`src/rtl/cpu_muldiv_pkg.sv`:
```
// Shared definitions for the iterative RV32M multiply/divide unit:
// funct3 op encodings, control FSM states and small op-class helpers.
package cpu_muldiv_pkg;

   typedef enum logic [2:0] {
      MD_MUL    = 3'd0,
      MD_MULH   = 3'd1,
      MD_MULHSU = 3'd2,
      MD_MULHU  = 3'd3,
      MD_DIV    = 3'd4,
      MD_DIVU   = 3'd5,
      MD_REM    = 3'd6,
      MD_REMU   = 3'd7
   } md_op_e;

   typedef enum logic [1:0] {
      ST_IDLE = 2'd0,
      ST_RUN  = 2'd1,
      ST_FIX  = 2'd2
   } md_state_e;

   // Divide class is encoded in funct3 bit 2.
   function automatic logic md_is_div(input md_op_e op);
      return op[2];
   endfunction

   // rs1 is treated as signed for MUL/MULH/MULHSU/DIV/REM.
   function automatic logic md_a_signed(input md_op_e op);
      return (op == MD_MUL) || (op == MD_MULH) || (op == MD_MULHSU) ||
             (op == MD_DIV) || (op == MD_REM);
   endfunction

   // rs2 is treated as signed for MUL/MULH/DIV/REM.
   function automatic logic md_b_signed(input md_op_e op);
      return (op == MD_MUL) || (op == MD_MULH) ||
             (op == MD_DIV) || (op == MD_REM);
   endfunction

endpackage

```
`src/rtl/cpu_muldiv.sv`:
```
// Iterative RV32M multiply/divide unit. Shift-add multiply and restoring
// divide share one 2*XLEN accumulator; operands are reduced to magnitudes
// at accept and the sign is restored in the FIX state.
module cpu_muldiv
   import cpu_muldiv_pkg::*;
#(
   parameter int unsigned XLEN = 32
) (
   input  logic            clk,
   input  logic            rst_n,
   input  logic            start,
   input  logic [2:0]      op,
   input  logic [XLEN-1:0] src_a,
   input  logic [XLEN-1:0] src_b,
   input  logic            flush,
   output logic            busy,
   output logic            done,
   output logic [XLEN-1:0] result
);

   localparam int unsigned CW = $clog2(XLEN) + 1;

   md_state_e         state_q;
   md_op_e            op_q;
   logic [2*XLEN-1:0] acc_q;
   logic [XLEN-1:0]   opnd_q;
   logic              neg_q;
   logic              neg_rem_q;
   logic [CW-1:0]     cnt_q;
   logic              busy_q;
   logic              done_q;
   logic [XLEN-1:0]   result_q;

   md_op_e            op_in;
   logic              a_neg;
   logic              b_neg;
   logic [XLEN-1:0]   a_abs;
   logic [XLEN-1:0]   b_abs;
   logic              div_zero;
   logic              div_ovf;
   logic [XLEN-1:0]   special_res;

   logic [XLEN:0]     mul_sum;
   logic [2*XLEN-1:0] mul_next;
   logic [XLEN:0]     div_pr;
   logic [XLEN:0]     div_diff;
   logic [2*XLEN-1:0] div_next;
   logic [2*XLEN-1:0] prod_signed;
   logic [XLEN-1:0]   quo_signed;
   logic [XLEN-1:0]   rem_signed;
   logic [XLEN-1:0]   fix_res;

   assign busy   = busy_q;
   assign done   = done_q;
   assign result = result_q;

   // Operand conditioning at accept: magnitudes, sign flags, special cases.
   always_comb begin
      op_in       = md_op_e'(op);
      a_neg       = md_a_signed(op_in) && src_a[XLEN-1];
      b_neg       = md_b_signed(op_in) && src_b[XLEN-1];
      a_abs       = a_neg ? (~src_a + 1'b1) : src_a;
      b_abs       = b_neg ? (~src_b + 1'b1) : src_b;
      div_zero    = md_is_div(op_in) && (src_b == '0);
      div_ovf     = ((op_in == MD_DIV) || (op_in == MD_REM)) &&
                    (src_a == {1'b1, {(XLEN-1){1'b0}}}) && (src_b == '1);
      special_res = '0;
      if (div_zero) begin
         special_res = (op_in == MD_DIV || op_in == MD_DIVU) ? '1 : src_a;
      end else if (div_ovf) begin
         special_res = (op_in == MD_DIV) ? {1'b1, {(XLEN-1){1'b0}}} : '0;
      end
   end

   // One iteration of each datapath plus the final sign correction.
   always_comb begin
      // Multiply: add multiplicand into the high half when the LSB is set, shift right.
      mul_sum  = {1'b0, acc_q[2*XLEN-1:XLEN]} + (acc_q[0] ? {1'b0, opnd_q} : '0);
      mul_next = {mul_sum, acc_q[XLEN-1:1]};
      // Divide: shift in next dividend bit, trial-subtract divisor, keep if non-negative.
      div_pr   = acc_q[2*XLEN-1:XLEN-1];
      div_diff = div_pr - {1'b0, opnd_q};
      div_next = div_diff[XLEN] ? {div_pr[XLEN-1:0],   acc_q[XLEN-2:0], 1'b0}
                                : {div_diff[XLEN-1:0], acc_q[XLEN-2:0], 1'b1};
      prod_signed = neg_q ? (~acc_q + 1'b1) : acc_q;
      quo_signed  = neg_q ? (~acc_q[XLEN-1:0] + 1'b1) : acc_q[XLEN-1:0];
      rem_signed  = neg_rem_q ? (~acc_q[2*XLEN-1:XLEN] + 1'b1) : acc_q[2*XLEN-1:XLEN];
      unique case (op_q)
         MD_MUL:                         fix_res = prod_signed[XLEN-1:0];
         MD_MULH, MD_MULHSU, MD_MULHU:   fix_res = prod_signed[2*XLEN-1:XLEN];
         MD_DIV, MD_DIVU:                fix_res = quo_signed;
         default:                        fix_res = rem_signed;
      endcase
   end

   // Control FSM with registered busy/done/result and datapath state.
   always_ff @(posedge clk) begin
      if (!rst_n) begin
         state_q   <= ST_IDLE;
         op_q      <= MD_MUL;
         acc_q     <= '0;
         opnd_q    <= '0;
         neg_q     <= 1'b0;
         neg_rem_q <= 1'b0;
         cnt_q     <= '0;
         busy_q    <= 1'b0;
         done_q    <= 1'b0;
         result_q  <= '0;
      end else begin
         done_q <= 1'b0;
         unique case (state_q)
            ST_IDLE: begin
               if (start && !flush) begin
                  op_q      <= op_in;
                  neg_q     <= a_neg ^ b_neg;
                  neg_rem_q <= a_neg;
                  cnt_q     <= '0;
                  if (div_zero || div_ovf) begin
                     result_q <= special_res;
                     done_q   <= 1'b1;
                  end else begin
                     // Divide: acc = {remainder, dividend}; multiply: acc = {0, multiplier}.
                     acc_q   <= {{XLEN{1'b0}}, md_is_div(op_in) ? a_abs : b_abs};
                     opnd_q  <= md_is_div(op_in) ? b_abs : a_abs;
                     state_q <= ST_RUN;
                     busy_q  <= 1'b1;
                  end
               end
            end
            ST_RUN: begin
               if (flush) begin
                  state_q <= ST_IDLE;
                  busy_q  <= 1'b0;
               end else begin
                  acc_q <= md_is_div(op_q) ? div_next : mul_next;
                  cnt_q <= cnt_q + 1'b1;
                  if (cnt_q == CW'(XLEN - 1)) begin
                     state_q <= ST_FIX;
                  end
               end
            end
            ST_FIX: begin
               state_q <= ST_IDLE;
               busy_q  <= 1'b0;
               if (!flush) begin
                  result_q <= fix_res;
                  done_q   <= 1'b1;
               end
            end
            default: begin
               state_q <= ST_IDLE;
               busy_q  <= 1'b0;
            end
         endcase
      end
   end

endmodule

```
`config.mk`:
```
export PLATFORM = asap7
export DESIGN_NAME = cpu_muldiv
export DESIGN_NICKNAME = d
export VERILOG_FILES = /design/src/rtl/cpu_muldiv_pkg.sv /design/src/rtl/cpu_muldiv.sv
export SDC_FILE = /design/constraint.sdc
export NUM_CORES = 1
export LEC_CHECK = 0
export BUFFER_PORTS_ARGS = -buffer_cell BUFx2_ASAP7_75t_R
export CAP_MARGIN = 10
export CORE_ASPECT_RATIO = 0.75
export CORE_MARGIN = 1.2
export CORE_UTILIZATION = 63
export CORNER = BC
export DETAILED_ROUTE_END_ITERATION = 6
export GPL_TIMING_DRIVEN = 0
export PLACE_DENSITY = 0.87
export SYNTH_ARGS = -nofsm -noshare
export SYNTH_HDL_FRONTEND = slang
export SYNTH_SLANG_ARGS = --single-unit
export TNS_END_PERCENT = 30
```
`constraint.sdc`:
```
# times in ps, capacitances in fF
create_clock -name clk -period 511 [get_ports clk]
set_input_delay 102.2 -clock clk [delete_from_list [all_inputs] [get_ports clk]]
set_output_delay 102.2 -clock clk [all_outputs]
set_load 2 [all_outputs]
```
`asap7_excerpts/config.mk`:
```
# Some lines of asap7/config.mk
# A value set with ?= is a default, which the design's own settings replace.
export DONT_USE_CELLS          = *x1p*_ASAP7* *xp*_ASAP7*
export DONT_USE_CELLS          += SDF* ICG*
export MIN_ROUTING_LAYER       ?= M2
export MIN_CLK_ROUTING_LAYER   ?= M4
export MAX_ROUTING_LAYER       ?= M7
```
`asap7_excerpts/tech.lef`:
```
# Some lines of asap7/lef/asap7_tech_1x_201209.lef
LAYER M1
  TYPE ROUTING ;
  DIRECTION VERTICAL ;
  PITCH 0.036 ;
  WIDTH 0.018 ;
END M1
LAYER M2
  TYPE ROUTING ;
  DIRECTION HORIZONTAL ;
  WIDTH 0.018 ;
  PITCH 0.045 0.036 ;
END M2
LAYER M3
  TYPE ROUTING ;
  DIRECTION VERTICAL ;
  PITCH 0.036 ;
  WIDTH 0.018 ;
END M3
LAYER M4
  TYPE ROUTING ;
  DIRECTION HORIZONTAL ;
  PITCH 0.048 ;
  WIDTH 0.024 ;
END M4
LAYER M5
  TYPE ROUTING ;
  DIRECTION VERTICAL ;
  PITCH 0.048 ;
  WIDTH 0.024 ;
END M5
LAYER M6
  TYPE ROUTING ;
  DIRECTION HORIZONTAL ;
  PITCH 0.064 ;
  WIDTH 0.032 ;
END M6
LAYER M7
  TYPE ROUTING ;
  DIRECTION VERTICAL ;
  PITCH 0.064 ;
  WIDTH 0.032 ;
  TYPE ROUTING ;
  DIRECTION VERTICAL ;
END M7
# Some lines of asap7/lef/asap7sc7p5t_28_R_1x_220121a.lef
SITE asap7sc7p5t
  CLASS CORE ;
  SIZE 0.054 BY 0.270 ;
END asap7sc7p5t
```
`asap7_excerpts/setRC.tcl`:
```
# Some lines of asap7/setRC.tcl
# kohm/um and fF/um, for estimates until the routed wires are extracted.
set_layer_rc -layer M2 -resistance 4.62311E-02 -capacitance 1.84542E-01
set_layer_rc -layer M3 -resistance 3.63251E-02 -capacitance 1.53955E-01
set_layer_rc -layer M4 -resistance 2.03083E-02 -capacitance 1.89434E-01
set_layer_rc -layer M5 -resistance 1.93005E-02 -capacitance 1.71593E-01
set_layer_rc -layer M6 -resistance 1.18619E-02 -capacitance 1.76146E-01
set_layer_rc -layer M7 -resistance 1.25311E-02 -capacitance 1.47030E-01
set_wire_rc -signal -resistance 3.23151E-02 -capacitance 1.73323E-01
set_wire_rc -clock -resistance 5.13971E-02 -capacitance 1.44549E-01
```
`asap7_excerpts/cells.lib`:
```
/* An excerpt, not the whole library; the values are those that the flow read. It holds, for a
   selection of cell families, the type with the most instances after synthesis of the first run. It
   also covers part of the worst setup path after synthesis of the first run. Delay tables are given
   for some arcs of that path, cut to the rows and columns near its slews and loads. Of an arc's
   conditions, only those that set its delay on the path are kept. Units and nominal conditions, the
   same in each file, are given once. Other cells, attributes and tables are omitted. */
/* asap7/lib/NLDM/asap7sc7p5t_AO_RVT_FF_nldm_211120.lib.gz */
library (asap7sc7p5t_AO_RVT_FF_nldm_211120) {
  delay_model : table_lookup;
  capacitive_load_unit (1,ff);
  leakage_power_unit : "1pW";
  time_unit : "1ps";
  voltage_unit : "1V";
  input_threshold_pct_fall : 50;
  input_threshold_pct_rise : 50;
  nom_temperature : 0;
  nom_voltage : 0.77;
  output_threshold_pct_fall : 50;
  output_threshold_pct_rise : 50;
  slew_lower_threshold_pct_fall : 10;
  slew_lower_threshold_pct_rise : 10;
  slew_upper_threshold_pct_fall : 90;
  slew_upper_threshold_pct_rise : 90;
  operating_conditions (PVT_0P77V_0C) {
    process : 1;
    temperature : 0;
    voltage : 0.77;
  }
  lu_table_template (delay_template_7x7_x1) {
    variable_1 : input_net_transition;
    variable_2 : total_output_net_capacitance;
  }
  cell (AO21x1_ASAP7_75t_R) {
    area : 0.08748;
    leakage_power () {
      value : 82.0151;
    }
    pin (Y) {
      direction : output;
      function : "(A1 * A2) + (B)";
      timing () {
        related_pin : "B";
        timing_sense : positive_unate;
        timing_type : combinational;
        when : "(!A1 * A2)";
        cell_rise (delay_template_7x7_x1) {
          index_1 ("5, 10, 20");
          index_2 ("0.72, 1.44");
          values ( \
            "10.343, 12.4777", \
            "11.8318, 13.9384", \
            "13.9533, 16.1035" \
          );
        }
      }
    }
    pin (A1) {
      direction : input;
      capacitance : 0.620008;
    }
    pin (A2) {
      direction : input;
      capacitance : 0.634173;
    }
    pin (B) {
      direction : input;
      capacitance : 0.634463;
    }
  }
}
/* asap7/lib/NLDM/asap7sc7p5t_INVBUF_RVT_FF_nldm_220122.lib.gz */
library (asap7sc7p5t_INVBUF_RVT_FF_nldm_211120) {
  lu_table_template (delay_template_7x7_x1) {
    variable_1 : input_net_transition;
    variable_2 : total_output_net_capacitance;
  }
  cell (BUFx2_ASAP7_75t_R) {
    area : 0.0729;
    leakage_power () {
      value : 86.9786;
    }
    pin (Y) {
      direction : output;
      function : "A";
    }
    pin (A) {
      direction : input;
      capacitance : 0.577042;
    }
  }
  cell (BUFx3_ASAP7_75t_R) {
    area : 0.08748;
    pin (Y) {
      direction : output;
      function : "A";
      timing () {
        related_pin : "A";
        timing_sense : positive_unate;
        timing_type : combinational;
        cell_fall (delay_template_7x7_x1) {
          index_1 ("5, 10, 20, 40");
          index_2 ("5.76, 11.52, 23.04");
          values ( \
            "16.5021, 21.2998, 30.376", \
            "18.1104, 22.91, 31.9999", \
            "21.196, 26.0084, 35.091", \
            "26.0286, 30.9357, 40.0614" \
          );
        }
      }
    }
    pin (A) {
      direction : input;
      capacitance : 0.693513;
    }
  }
}
/* asap7/lib/NLDM/asap7sc7p5t_OA_RVT_FF_nldm_211120.lib.gz */
library (asap7sc7p5t_OA_RVT_FF_nldm_211120) {
  lu_table_template (delay_template_7x7_x1) {
    variable_1 : input_net_transition;
    variable_2 : total_output_net_capacitance;
  }
  cell (OA211x2_ASAP7_75t_R) {
    area : 0.11664;
    pin (Y) {
      direction : output;
      function : "(A1 * B * C) + (A2 * B * C)";
      timing () {
        related_pin : "B";
        timing_sense : positive_unate;
        timing_type : combinational;
        when : "(A1 * A2 * C)";
        cell_fall (delay_template_7x7_x1) {
          index_1 ("5, 10");
          index_2 ("1.44, 2.88");
          values ( \
            "25.5709, 28.4498", \
            "27.1545, 30.0301" \
          );
        }
      }
    }
    pin (A1) {
      direction : input;
      capacitance : 0.541166;
    }
    pin (A2) {
      direction : input;
      capacitance : 0.570419;
    }
    pin (B) {
      direction : input;
      capacitance : 0.437017;
    }
    pin (C) {
      direction : input;
      capacitance : 0.447261;
    }
  }
}
/* asap7/lib/NLDM/asap7sc7p5t_SIMPLE_RVT_FF_nldm_211120.lib.gz */
library (asap7sc7p5t_SIMPLE_RVT_FF_nldm_250407) {
  lu_table_template (delay_template_7x7) {
    variable_1 : input_net_transition;
    variable_2 : total_output_net_capacitance;
  }
  cell (NOR2x1_ASAP7_75t_R) {
    area : 0.08748;
    pin (Y) {
      direction : output;
      function : "(!A * !B)";
      timing () {
        related_pin : "A";
        timing_sense : negative_unate;
        timing_type : combinational;
        cell_fall (delay_template_7x7) {
          index_1 ("10, 20");
          index_2 ("0.72, 1.44, 2.88");
          values ( \
            "8.47459, 10.2766, 13.7406", \
            "10.7685, 13.0528, 16.8839" \
          );
        }
      }
    }
    pin (A) {
      direction : input;
      capacitance : 1.08944;
    }
    pin (B) {
      direction : input;
      capacitance : 1.10419;
    }
  }
  cell (XNOR2x2_ASAP7_75t_R) {
    area : 0.16038;
    cell_leakage_power : 154.365;
    leakage_power () {
      value : 154.365;
    }
    pin (Y) {
      direction : output;
      function : "(A * B) + (!A * !B)";
    }
    pin (A) {
      direction : input;
      capacitance : 1.08224;
    }
    pin (B) {
      direction : input;
      capacitance : 1.01434;
    }
  }
}
/* asap7/lib/NLDM/asap7sc7p5t_SEQ_RVT_FF_nldm_220123.lib */
library (asap7sc7p5t_SEQ_RVT_FF_nldm_220123) {
  lu_table_template (delay_template_7x7) {
    variable_1 : input_net_transition;
    variable_2 : total_output_net_capacitance;
  }
  cell (DFFHQNx1_ASAP7_75t_R) {
    area : 0.2916;
    pin (QN) {
      direction : output;
      function : "IQN";
      timing () {
        related_pin : "CLK";
        timing_sense : non_unate;
        timing_type : rising_edge;
        cell_fall (delay_template_7x7) {
          index_1 ("5, 10");
          index_2 ("0.72, 1.44");
          values ( \
            "32.221, 35.789", \
            "33.746, 37.3171" \
          );
        }
      }
    }
    pin (CLK) {
      direction : input;
      capacitance : 0.52201;
    }
    pin (D) {
      direction : input;
      capacitance : 0.62135;
    }
    ff (IQN,IQNN) {
      clocked_on : "CLK";
      next_state : "!D";
    }
  }
}
```
# Use of the excerpt's cells after synthesis of the first run
[synth_cells_by_type] cell_type="AO21x1" count=244 area_um2=21.345
[synth_cells_by_type] cell_type="XNOR2x2" count=239 area_um2=38.331
[synth_cells_by_type] cell_type="BUFx2" count=201 area_um2=14.653
[synth_cells_by_type] cell_type="OA211x2" count=173 area_um2=20.179
[synth_cells_by_type] cell_type="DFFHQNx1" count=143 area_um2=41.699
[synth_cells_by_type] cell_type="NOR2x1" count=89 area_um2=7.786
[synth_cells_by_type] cell_type="BUFx3" count=11 area_um2=0.962
[synth_cells_by_type] cell_type="types not in the excerpt (40)" count=1326 area_um2=135.769
[synth_cells_by_type] cell_type="total" count=2426 area_um2=280.723

# Slew, load and delay along the worst setup path after synthesis of the first run
# OpenSTA, ideal clock, no wires.
[synth_launch] path_kind="register to register" launch_clock_arrival_ps=0.0
[synth_arcs] cell_type="DFFHQNx1" pins="CLK->QN" edge_in_out="rise->fall" in_slew_ps=0.0 fanout=2 load_cap_fF=1.26 cell_delay_ps=33.4 t_out_ps=33.4
[synth_arcs] cell_type="BUFx3" pins="A->Y" edge_in_out="fall->fall" in_slew_ps=16.2 fanout=10 load_cap_fF=7.27 cell_delay_ps=21.3 t_out_ps=54.7
[synth_arcs] cell_type="BUFx2" pins="A->Y" edge_in_out="fall->fall" in_slew_ps=15.3 fanout=10 load_cap_fF=9.21 cell_delay_ps=26.8 t_out_ps=81.5
[synth_arcs] cell_type="BUFx3" pins="A->Y" edge_in_out="fall->fall" in_slew_ps=25.7 fanout=10 load_cap_fF=6.34 cell_delay_ps=23.1 t_out_ps=104.6
[synth_arcs] cell_type="BUFx3" pins="A->Y" edge_in_out="fall->fall" in_slew_ps=14.1 fanout=10 load_cap_fF=8.44 cell_delay_ps=21.6 t_out_ps=126.2
[synth_arcs] cell_type="BUFx2" pins="A->Y" edge_in_out="fall->fall" in_slew_ps=17.1 fanout=10 load_cap_fF=7.83 cell_delay_ps=25.8 t_out_ps=151.9
[synth_arcs] cell_type="BUFx3" pins="A->Y" edge_in_out="fall->fall" in_slew_ps=22.4 fanout=10 load_cap_fF=9.42 cell_delay_ps=24.8 t_out_ps=176.8
[synth_arcs] cell_type="BUFx2" pins="A->Y" edge_in_out="fall->fall" in_slew_ps=18.9 fanout=10 load_cap_fF=9.59 cell_delay_ps=28.4 t_out_ps=205.2
[synth_arcs] cell_type="OR2x2" pins="B->Y" edge_in_out="fall->fall" in_slew_ps=26.6 fanout=1 load_cap_fF=1.65 cell_delay_ps=22.6 t_out_ps=227.8
[synth_arcs] cell_type="FAx1" pins="CI->CON" edge_in_out="fall->rise" in_slew_ps=9.0 fanout=4 load_cap_fF=2.70 cell_delay_ps=25.2 t_out_ps=253.0
[synth_arcs] cell_type="OA211x2" pins="A2->Y" edge_in_out="rise->rise" in_slew_ps=46.9 fanout=2 load_cap_fF=1.61 cell_delay_ps=28.4 t_out_ps=281.4
[synth_arcs] cell_type="OA31x2" pins="A1->Y" edge_in_out="rise->rise" in_slew_ps=11.4 fanout=3 load_cap_fF=2.19 cell_delay_ps=24.3 t_out_ps=305.7
[synth_arcs] cell_type="NOR2x1" pins="A->Y" edge_in_out="rise->fall" in_slew_ps=12.0 fanout=1 load_cap_fF=0.98 cell_delay_ps=9.6 t_out_ps=315.3
[synth_arcs] cell_type="OA31x2" pins="A1->Y" edge_in_out="fall->fall" in_slew_ps=10.4 fanout=4 load_cap_fF=2.78 cell_delay_ps=20.6 t_out_ps=335.8
[synth_arcs] cell_type="OR5x1" pins="D->Y" edge_in_out="fall->fall" in_slew_ps=13.1 fanout=1 load_cap_fF=0.43 cell_delay_ps=31.2 t_out_ps=367.0
[synth_arcs] cell_type="OA211x2" pins="B->Y" edge_in_out="fall->fall" in_slew_ps=9.7 fanout=1 load_cap_fF=0.92 cell_delay_ps=26.0 t_out_ps=393.1
[synth_arcs] cell_type="XNOR2x2" pins="B->Y" edge_in_out="fall->rise" in_slew_ps=9.9 fanout=1 load_cap_fF=0.65 cell_delay_ps=20.5 t_out_ps=413.5
[synth_arcs] cell_type="AND3x1" pins="C->Y" edge_in_out="rise->rise" in_slew_ps=6.7 fanout=1 load_cap_fF=0.63 cell_delay_ps=17.0 t_out_ps=430.6
[synth_arcs] cell_type="AO21x1" pins="B->Y" edge_in_out="rise->rise" in_slew_ps=8.9 fanout=1 load_cap_fF=0.62 cell_delay_ps=11.2 t_out_ps=441.8
[synth_capture] arrival_ps=441.8 required_time_ps=495.8 setup_slack_ps=54.1

==> impl_metrics.env, run 1 <==
export IMPL_run_status="finished clean"
export IMPL_n_antenna_cell=0
export IMPL_fp_dieW_um=26.8
export IMPL_pwr_share_seq_pct=25.7
export IMPL_finalCritPeriodShare_pct=94.7
export IMPL_reg2reg_slack_ps=27
export IMPL_globalRouteTotalUtil_pct=20.0
export IMPL_leakagePower_nw=229
export IMPL_synthesis_instances=2426
export IMPL_drt_vias_per_instance=10.0
export IMPL_syn_mean_instance_area_sq_um=0.116
export IMPL_power_share_of_the_clock_group_pct=35.3
export IMPL_worstPathArrival_ps=542
export IMPL_core_area_sq_um=440
export IMPL_switching_part_of_the_total_pct=35.6
export IMPL_skew_ps=12.3
export IMPL_syn_num_nets=2499
export IMPL_dpl_instance_area_sq_um=292
export IMPL_row_count=67
export IMPL_hold_ws_ps=42.9
export IMPL_critical_setup_path_kind="reg -> reg"
export IMPL_final_cell_area_sq_um=301
export IMPL_port_buffer_count=101
export IMPL_p_int_w=0.00118
export IMPL_path_clk_slew_ps=11
export IMPL_yosysSeqAreaShare_pct=14.9
export IMPL_vias=27000
export IMPL_cpPeakStageDelay_ps=38
export IMPL_netlist_area_sq_um=281
export IMPL_nets=2618
export IMPL_cp_start_kind="register"
export IMPL_final_min_clock_period_ps=484
export IMPL_cp_num_buf_inv=5
export IMPL_worst_path_dominant_cell_family="buffers and inverters"
export IMPL_critPathLaunch="acc_q[0]"
export IMPL_yosys_register_bits=143
export IMPL_hpwlAfterDp_um=7700
export IMPL_timing_final_setup_violations=0
export IMPL_route_final_wire_length_um=9550
export IMPL_vdd_ir_drop_worst_v=0.00322
export IMPL_synthDistinctLibCells=47
export IMPL_ctsLongestPathBuffers=2
export IMPL_drc=0
export IMPL_h_tree_depth=4
export IMPL_start_util_pct=63.9
export IMPL_io_pins=105
export IMPL_postSynth_topFlopCell="DFFHQNx1_ASAP7_75t_R"
export IMPL_cap_viol_max_count=0
export IMPL_switching_power_w=0.000655
export IMPL_ff2ff_path_depth=16
export IMPL_number_of_global_route_vias_before_repair=22600
export IMPL_power_density_nw_per_um2=6100
export IMPL_worst_path_max_fanout=19
export IMPL_worst_setup_path_end_kind="register"
export IMPL_critical_path_most_common_cell="BUFx3_ASAP7_75t_R"
export IMPL_rsz0062_at_grt="false"
export IMPL_achievable_frequency_ghz=2.07
export IMPL_grt_pass1_wl_um=13500
export IMPL_detail_route_wl_per_cell_um=3.55
export IMPL_critical_path_required_ps=569
export IMPL_ant_nets=0
export IMPL_worst_slew_pin_transition_ps=78.6
export IMPL_slew_headroom_pct=75.4
export IMPL_fin_tns_setup_ps=0
export IMPL_tritoncts="done"
export IMPL_fin_total_pwr_w=0.00184
export IMPL_cts_inserted_buffers=17
export IMPL_yosys_warnings=1
export IMPL_timing_max_transition_violations_final=0
export IMPL_dr_pass1_iterations=5
export IMPL_overflow=0
export IMPL_clock_latency_ps=70
export IMPL_cp_endpoint="acc_q[59]"
export IMPL_grt_max_degree=20
export IMPL_clock_sink_count=143
export IMPL_path_depth=16
export IMPL_area_growth_synth_to_final_pct=7.35
export IMPL_synth_async_sr_flop_share_pct=0
export IMPL_power_frac_comb_pct=39.0
export IMPL_gp_congestion=0.733
export IMPL_cts_root_buf="BUFx8_ASAP7_75t_R"
export IMPL_final_hold_viol_count=0
export IMPL_design_die_area_sq_um=554
export IMPL_detailedRoute_firstIterationViolations=980
export IMPL_final_layout_size_suffix_gt1_share_pct=48.2
export IMPL_hold_path_class="reg -> reg"
export IMPL_timing_critical_path_slowest_stage_cell="DFFHQNx1_ASAP7_75t_R"
export IMPL_crit_reg2reg_launch="acc_q[0]"
export IMPL_r2r_end="acc_q[59]"
export IMPL_critical_path_cell_chain="BUFx3 > BUFx3 > BUFx3 > BUFx3 > BUFx3 > OR2x2 > FAx1 > OA211x2 > OA31x2 > NOR2x1 > OA31x2 > OR5x1 > OA211x2 > XNOR2x2 > AND3x1 > AO21x1"
export IMPL_die_y_um=20.7
-- how the worst min path moves through the flow --
stage / from / end / slack [ps] / depth (start not counted)
after floorplan: cnt_q[4] / cnt_q[4] / 41 / 1
after global placement: cnt_q[4] / cnt_q[4] / 42 / 1
after detailed placement: cnt_q[4] / cnt_q[4] / 43 / 1
after CTS: cnt_q[4] / cnt_q[4] / 43 / 1
after global routing: cnt_q[4] / cnt_q[4] / 44 / 1
final: cnt_q[4] / cnt_q[4] / 43 / 1
-- logic make-up after synthesis --
| kind of cell | share of synthesized area, % |
|---|---|
| compound gates | 33.5 |
| xor+xnor | 16.3 |
| fa+ha+maj | 1.31 |
| buf+inv | 7.98 |
| flops | 14.9 |
| simple gates | 26.1 |
-- power by group through the flow --
stage / clock (W) / combinational (W) / sequential (W)
2_1_floorplan: 0 / 0.000584 / 0.000481
3_3_place_gp: 0 / 0.000684 / 0.000484
3_5_place_dp: 0 / 0.000693 / 0.000484
4_1_cts: 0.000641 / 0.000696 / 0.000472
5_1_grt: 0.000658 / 0.000725 / 0.000473
6_report: 0.000649 / 0.000717 / 0.000472
-- synth_stat cells, types with 63 or more instances --
master	count	area share (%)
DFFHQNx1_ASAP7_75t_R	143	15
OR2x2_ASAP7_75t_R	63	2.0
XNOR2x2_ASAP7_75t_R	239	14
INVx1_ASAP7_75t_R	147	2.3
BUFx2_ASAP7_75t_R	201	5.2
AND2x2_ASAP7_75t_R	131	4.1
OA211x2_ASAP7_75t_R	173	7.2
AO21x1_ASAP7_75t_R	244	7.6
AND3x1_ASAP7_75t_R	101	3.1
OR3x1_ASAP7_75t_R	127	4.0
NAND2x1_ASAP7_75t_R	150	4.7
OA21x2_ASAP7_75t_R	148	5.4
NOR2x1_ASAP7_75t_R	89	2.8
-- layout make-up --
class                      count  area [sq um]
clock buffer                  19          6.18
fill                        2181           138
multi-input combinational   1921           217
tap                          134          3.91
clock inverter                13          3.22
timing repair buffer         102          7.45
sequential                   143          41.7
inverter                     148          6.49
buffer                       212          15.8
-- repair_timing --
item,CTS,global route
setup buffers,0,1
setup endpoints to repair,8,4
resized for setup,1,0
pin swaps,0,1
hold buffers,0,0
-- worst register-to-register path, stage by stage (launching register included) --
cell	delay [ps]
DFFHQNx1_ASAP7_75t_R	38
BUFx3_ASAP7_75t_R	26
BUFx3_ASAP7_75t_R	42
BUFx3_ASAP7_75t_R	31
BUFx3_ASAP7_75t_R	42
BUFx3_ASAP7_75t_R	32
OR2x2_ASAP7_75t_R	26
FAx1_ASAP7_75t_R	31
OA211x2_ASAP7_75t_R	31
OA31x2_ASAP7_75t_R	26
NOR2x1_ASAP7_75t_R	12
OA31x2_ASAP7_75t_R	24
OR5x1_ASAP7_75t_R	33
OA211x2_ASAP7_75t_R	29
XNOR2x2_ASAP7_75t_R	22
AND3x1_ASAP7_75t_R	19
AO21x1_ASAP7_75t_R	12
-- stage by stage --
step / util (%) / setup slack, ps / instances
finish: 68.6 / 27.1 / 2692
global route: 68.6 / 16.2 / 2692
CTS: 68.6 / 2.01 / 2692
detailed placement: 66.4 / -30.5 / 2661
global placement: 66.4 / -26.7 / 2661
floorplan: - / 54.1 / 2426
-- registers in the layout, summed over array words and instances, names as in the netlist --
signal     flops
neg_q          1
op_q           3
state_q        2
result        32
neg_rem_q      1
busy           1
done           1
acc_q         64
cnt_q          6
opnd_q        32
-- cells in the final DEF, fill, tap and decap left out, drive strengths merged, types with 5 or more instances in the layout --
cell type,netlist,layout
OR3,129,129
AO31,9,9
AOI22,5,5
AO21,244,244
NOR2,90,90
OAI21,27,27
NAND3,8,8
AO22,22,22
XOR2,46,46
OA21,148,148
INV,148,154
XNOR2,239,239
MAJ,25,25
AND4,52,52
AND2,132,132
OA211,173,173
AO211,7,7
OR5,12,12
AO32,41,41
AO221,38,38
BUF,214,333
NOR3,8,8
OA31,12,12
NAND2,150,150
DFFHQN,143,143
AND3,101,101
AND5,21,21
AOI211,30,30
OAI22,7,7
OR4,29,29
AOI21,21,21
AO222,17,17
OR2,63,63
CKINVDC,0,7
-- layer usage --
layer	vias to the layer above	share of wire (%)	routed length, um	GRT usage [%]
M7	-	0	0	0
M6	0	1.1	102	0.602
M5	87	3.1	292	3.84
M4	533	26	2530	14.9
M3	3585	41	3930	34.2
M2	13800	28	2700	45.4
M1	9008	-	-	-
Power figures use the tool's default switching activity.
==> inputs of run 2 (changes only) <==
--- a/config.mk
+++ b/config.mk
@@ -5,11 +5,12 @@
 export SDC_FILE = /design/constraint.sdc
 export NUM_CORES = 1
 export LEC_CHECK = 0
+export ABC_AREA = 1
 export BUFFER_PORTS_ARGS = -buffer_cell BUFx2_ASAP7_75t_R
 export CAP_MARGIN = 10
 export CORE_ASPECT_RATIO = 0.75
 export CORE_MARGIN = 1.2
-export CORE_UTILIZATION = 63
+export CORE_UTILIZATION = 64
 export CORNER = BC
 export DETAILED_ROUTE_END_ITERATION = 6
 export GPL_TIMING_DRIVEN = 0
==> run 2 against run 1 <==
Effect of this change: sequential share of layout area down 1.6 points; register-to-register slack better by 140 ps; critical path depth is the same; clock power fell by 3%; sequential cell count is the same; setup slack improved by 140 ps; largest cell class unchanged; global-route usage fell by 0.80 points; worst hold slack lost 1.5 ps; die area rose by 11%.
==> impl_metrics.env, run 2 <==
export IMPL_nets=3256
export IMPL_finalCritPeriodShare_pct=68.1
export IMPL_final_cell_area_sq_um=342
export IMPL_cpPeakStageDelay_ps=62
export IMPL_synth_top_cells_by_area="DFFHQNx1_ASAP7_75t_R, AOI21x1_ASAP7_75t_R, NAND2x1_ASAP7_75t_R"
export IMPL_cap_viol_max_count=0
export IMPL_largest_register_ffs=64
export IMPL_cts_inserted_buffers=17
export IMPL_netlist_top_cells_count="NAND2x1_ASAP7_75t_R, NOR2x1_ASAP7_75t_R, INVx1_ASAP7_75t_R"
export IMPL_postSynth_topFlopCell="DFFHQNx1_ASAP7_75t_R"
export IMPL_timing_max_transition_violations_final=0
export IMPL_syn_num_nets=3134
export IMPL_port_buffer_count=103
export IMPL_power_share_of_the_clock_group_pct=34.4
export IMPL_cts_root_buf="BUFx8_ASAP7_75t_R"
export IMPL_reg2reg_slack_ps=163
export IMPL_vias=28900
export IMPL_worst_setup_path_end_kind="register"
export IMPL_design_die_area_sq_um=615
export IMPL_ctsLongestPathBuffers=2
export IMPL_timing_critical_path_slowest_stage_cell="DFFHQNx1_ASAP7_75t_R"
export IMPL_hpwlAfterDp_um=8530
export IMPL_core_area_sq_um=494
export IMPL_synth_async_sr_flop_share_pct=0
export IMPL_p_int_w=0.00113
export IMPL_hold_buffers=0
export IMPL_io_pins=105
export IMPL_worst_path_max_fanout=10
export IMPL_layout_cells_most_common_list="NAND2x1_ASAP7_75t_R, NOR2x1_ASAP7_75t_R, INVx1_ASAP7_75t_R, AOI21x1_ASAP7_75t_R, OAI21x1_ASAP7_75t_R"
export IMPL_critical_setup_path_kind="reg -> reg"
export IMPL_synthDistinctLibCells=39
export IMPL_power_frac_comb_pct=39.7
export IMPL_drt_m2_wl_um=3040
export IMPL_critical_path_cell_chain="NAND2x1 > INVx1 > FAx1 > INVx1 > NOR2x1 > OAI21x1 > OAI21x1 > NAND2x1 > AOI21x1 > OAI21x1 > NAND2x1 > BUFx3 > NAND2x1 > AOI21x1 > OAI21x1 > AOI21x1"
export IMPL_worst_slew_pin_transition_ps=93.1
export IMPL_clock_sink_count=143
export IMPL_rsz0062_at_grt="false"
export IMPL_switching_part_of_the_total_pct=38.3
export IMPL_synth_top_cell_by_area="DFFHQNx1_ASAP7_75t_R"
export IMPL_routed_wl_m3_um=4260
export IMPL_drt_vias_per_instance=8.58
export IMPL_run_status="finished clean"
export IMPL_final_layout_size_suffix_gt1_share_pct=26.0
export IMPL_yosys_area_top_type_share_pct=13.0
export IMPL_power_density_nw_per_um2=5360
export IMPL_detailedRoute_firstIterationViolations=606
export IMPL_tritoncts="done"
export IMPL_netlist_area_sq_um=320
export IMPL_yosysSeqAreaShare_pct=13.0
export IMPL_cts_repair_timing_setup_buffer_count=0
export IMPL_clock_latency_ps=68
export IMPL_dpl_instance_area_sq_um=333
export IMPL_timing_final_setup_violations=0
export IMPL_achievable_frequency_ghz=2.87
export IMPL_route_final_wire_length_um=10200
export IMPL_post_cts_resize_count=0
export IMPL_area_growth_synth_to_final_pct=6.58
export IMPL_start_util_pct=64.9
export IMPL_h_tree_depth=4
export IMPL_number_of_global_route_vias_before_repair=25000
export IMPL_grt_pass1_wl_um=14500
export IMPL_yosys_warnings=1
export IMPL_final_common_cell="NAND2x1_ASAP7_75t_R"
export IMPL_fin_total_pwr_w=0.00183
export IMPL_globalRouteTotalUtil_pct=19.2
export IMPL_slew_headroom_pct=70.9
export IMPL_top_layer="M6"
export IMPL_skew_ps=13.1
export IMPL_dr_pass1_iterations=4
export IMPL_cp_start_kind="register"
export IMPL_grt_max_degree=17
export IMPL_fp_dieW_um=28.2
export IMPL_row_count=71
export IMPL_dr_wl_m4_um=2460
export IMPL_vdd_ir_drop_worst_v=0.00475
export IMPL_die_y_um=21.8
export IMPL_n_antenna_cell=0
export IMPL_pwr_share_seq_pct=25.9
export IMPL_synth_most_common_cell="NAND2x1_ASAP7_75t_R"
export IMPL_critical_path_required_ps=555
export IMPL_drc=0
export IMPL_final_hold_viol_count=0
export IMPL_syn_mean_instance_area_sq_um=0.105
export IMPL_gp_congestion=0.791
export IMPL_worstPathArrival_ps=393
export IMPL_fin_tns_setup_ps=0
export IMPL_hold_path_class="reg -> reg"
export IMPL_ant_nets=0
export IMPL_overflow=0
export IMPL_hold_ws_ps=41.3
export IMPL_detail_route_wl_per_cell_um=3.02
export IMPL_register_with_the_highest_flop_count="acc_q"
export IMPL_leakagePower_nw=240
export IMPL_yosys_register_bits=143
export IMPL_switching_power_w=0.000702
export IMPL_final_min_clock_period_ps=348
export IMPL_synthesis_instances=3061
export IMPL_path_clk_slew_ps=12
## run 2: final timing paths
kind	start	to	cells past startpoint
hold reg to reg	cnt_q[4]	cnt_q[4]	1
setup / recovery	acc_q[31]	acc_q[62]	16
setup reg to reg	acc_q[31]	acc_q[62]	16
hold / removal	cnt_q[4]	cnt_q[4]	1
## run 2: kinds of logic after synthesis
kind of cell / Yosys count / synth area share (%)
AOI/OAI and AO/OA: 1083 / 36.3
buffers and inverters: 537 / 9.36
xor gates and xnor gates: 184 / 9.21
and+or+nand+nor: 1112 / 32.0
adders and majority gates: 2 / 0.127
DFF: 143 / 13.0
## run 2: cell type report
type	count	area (sq um)
repair buffers	103	7.51
multi-input cells	2381	249
clock buffers	21	6.74
well taps	178	5.19
clock inverters	10	1.66
inverters	361	16.1
plain buffers	176	13.9
flip-flops and latches	143	41.7
fillers	2466	152
## run 2: worst max-delay path, delay by kind of cell, from the launching register on
kind,cells,cell delay [ps]
buffers and inverters,3,61
DFF,1,62
AOI/OAI and AO/OA,7,87
adders and majority gates,1,31
and+or+nand+nor,5,80
## run 2: layer usage
metal / global-route usage (%) / vias up
M3: 33.8 / 3334
M6: 0 / 0
M2: 43.5 / 14900
M1: - / 10300
M4: 13.1 / 439
M5: 3.98 / 54
M7: 0 / -
## run 2: power by group through the flow
| stage | registers [W] | logic [W] | clock network (W) |
|---|---|---|---|
| floorplan | 0.000478 | 0.000600 | 0 |
| global placement | 0.000484 | 0.000696 | 0 |
| detailed placement | 0.000485 | 0.000704 | 0 |
| CTS | 0.000473 | 0.000707 | 0.000625 |
| global route | 0.000474 | 0.000737 | 0.000641 |
| finish | 0.000474 | 0.000727 | 0.000630 |
## run 2: stage by stage
step                      worst slack [ps]  utilization (%)  instances
after detailed placement               119             67.5       3342
after global placement                 123             67.5       3342
final                                  163             69.2       3373
after global routing                   163             69.2       3373
after CTS                              177             69.2       3373
after floorplan                        183                -       3061
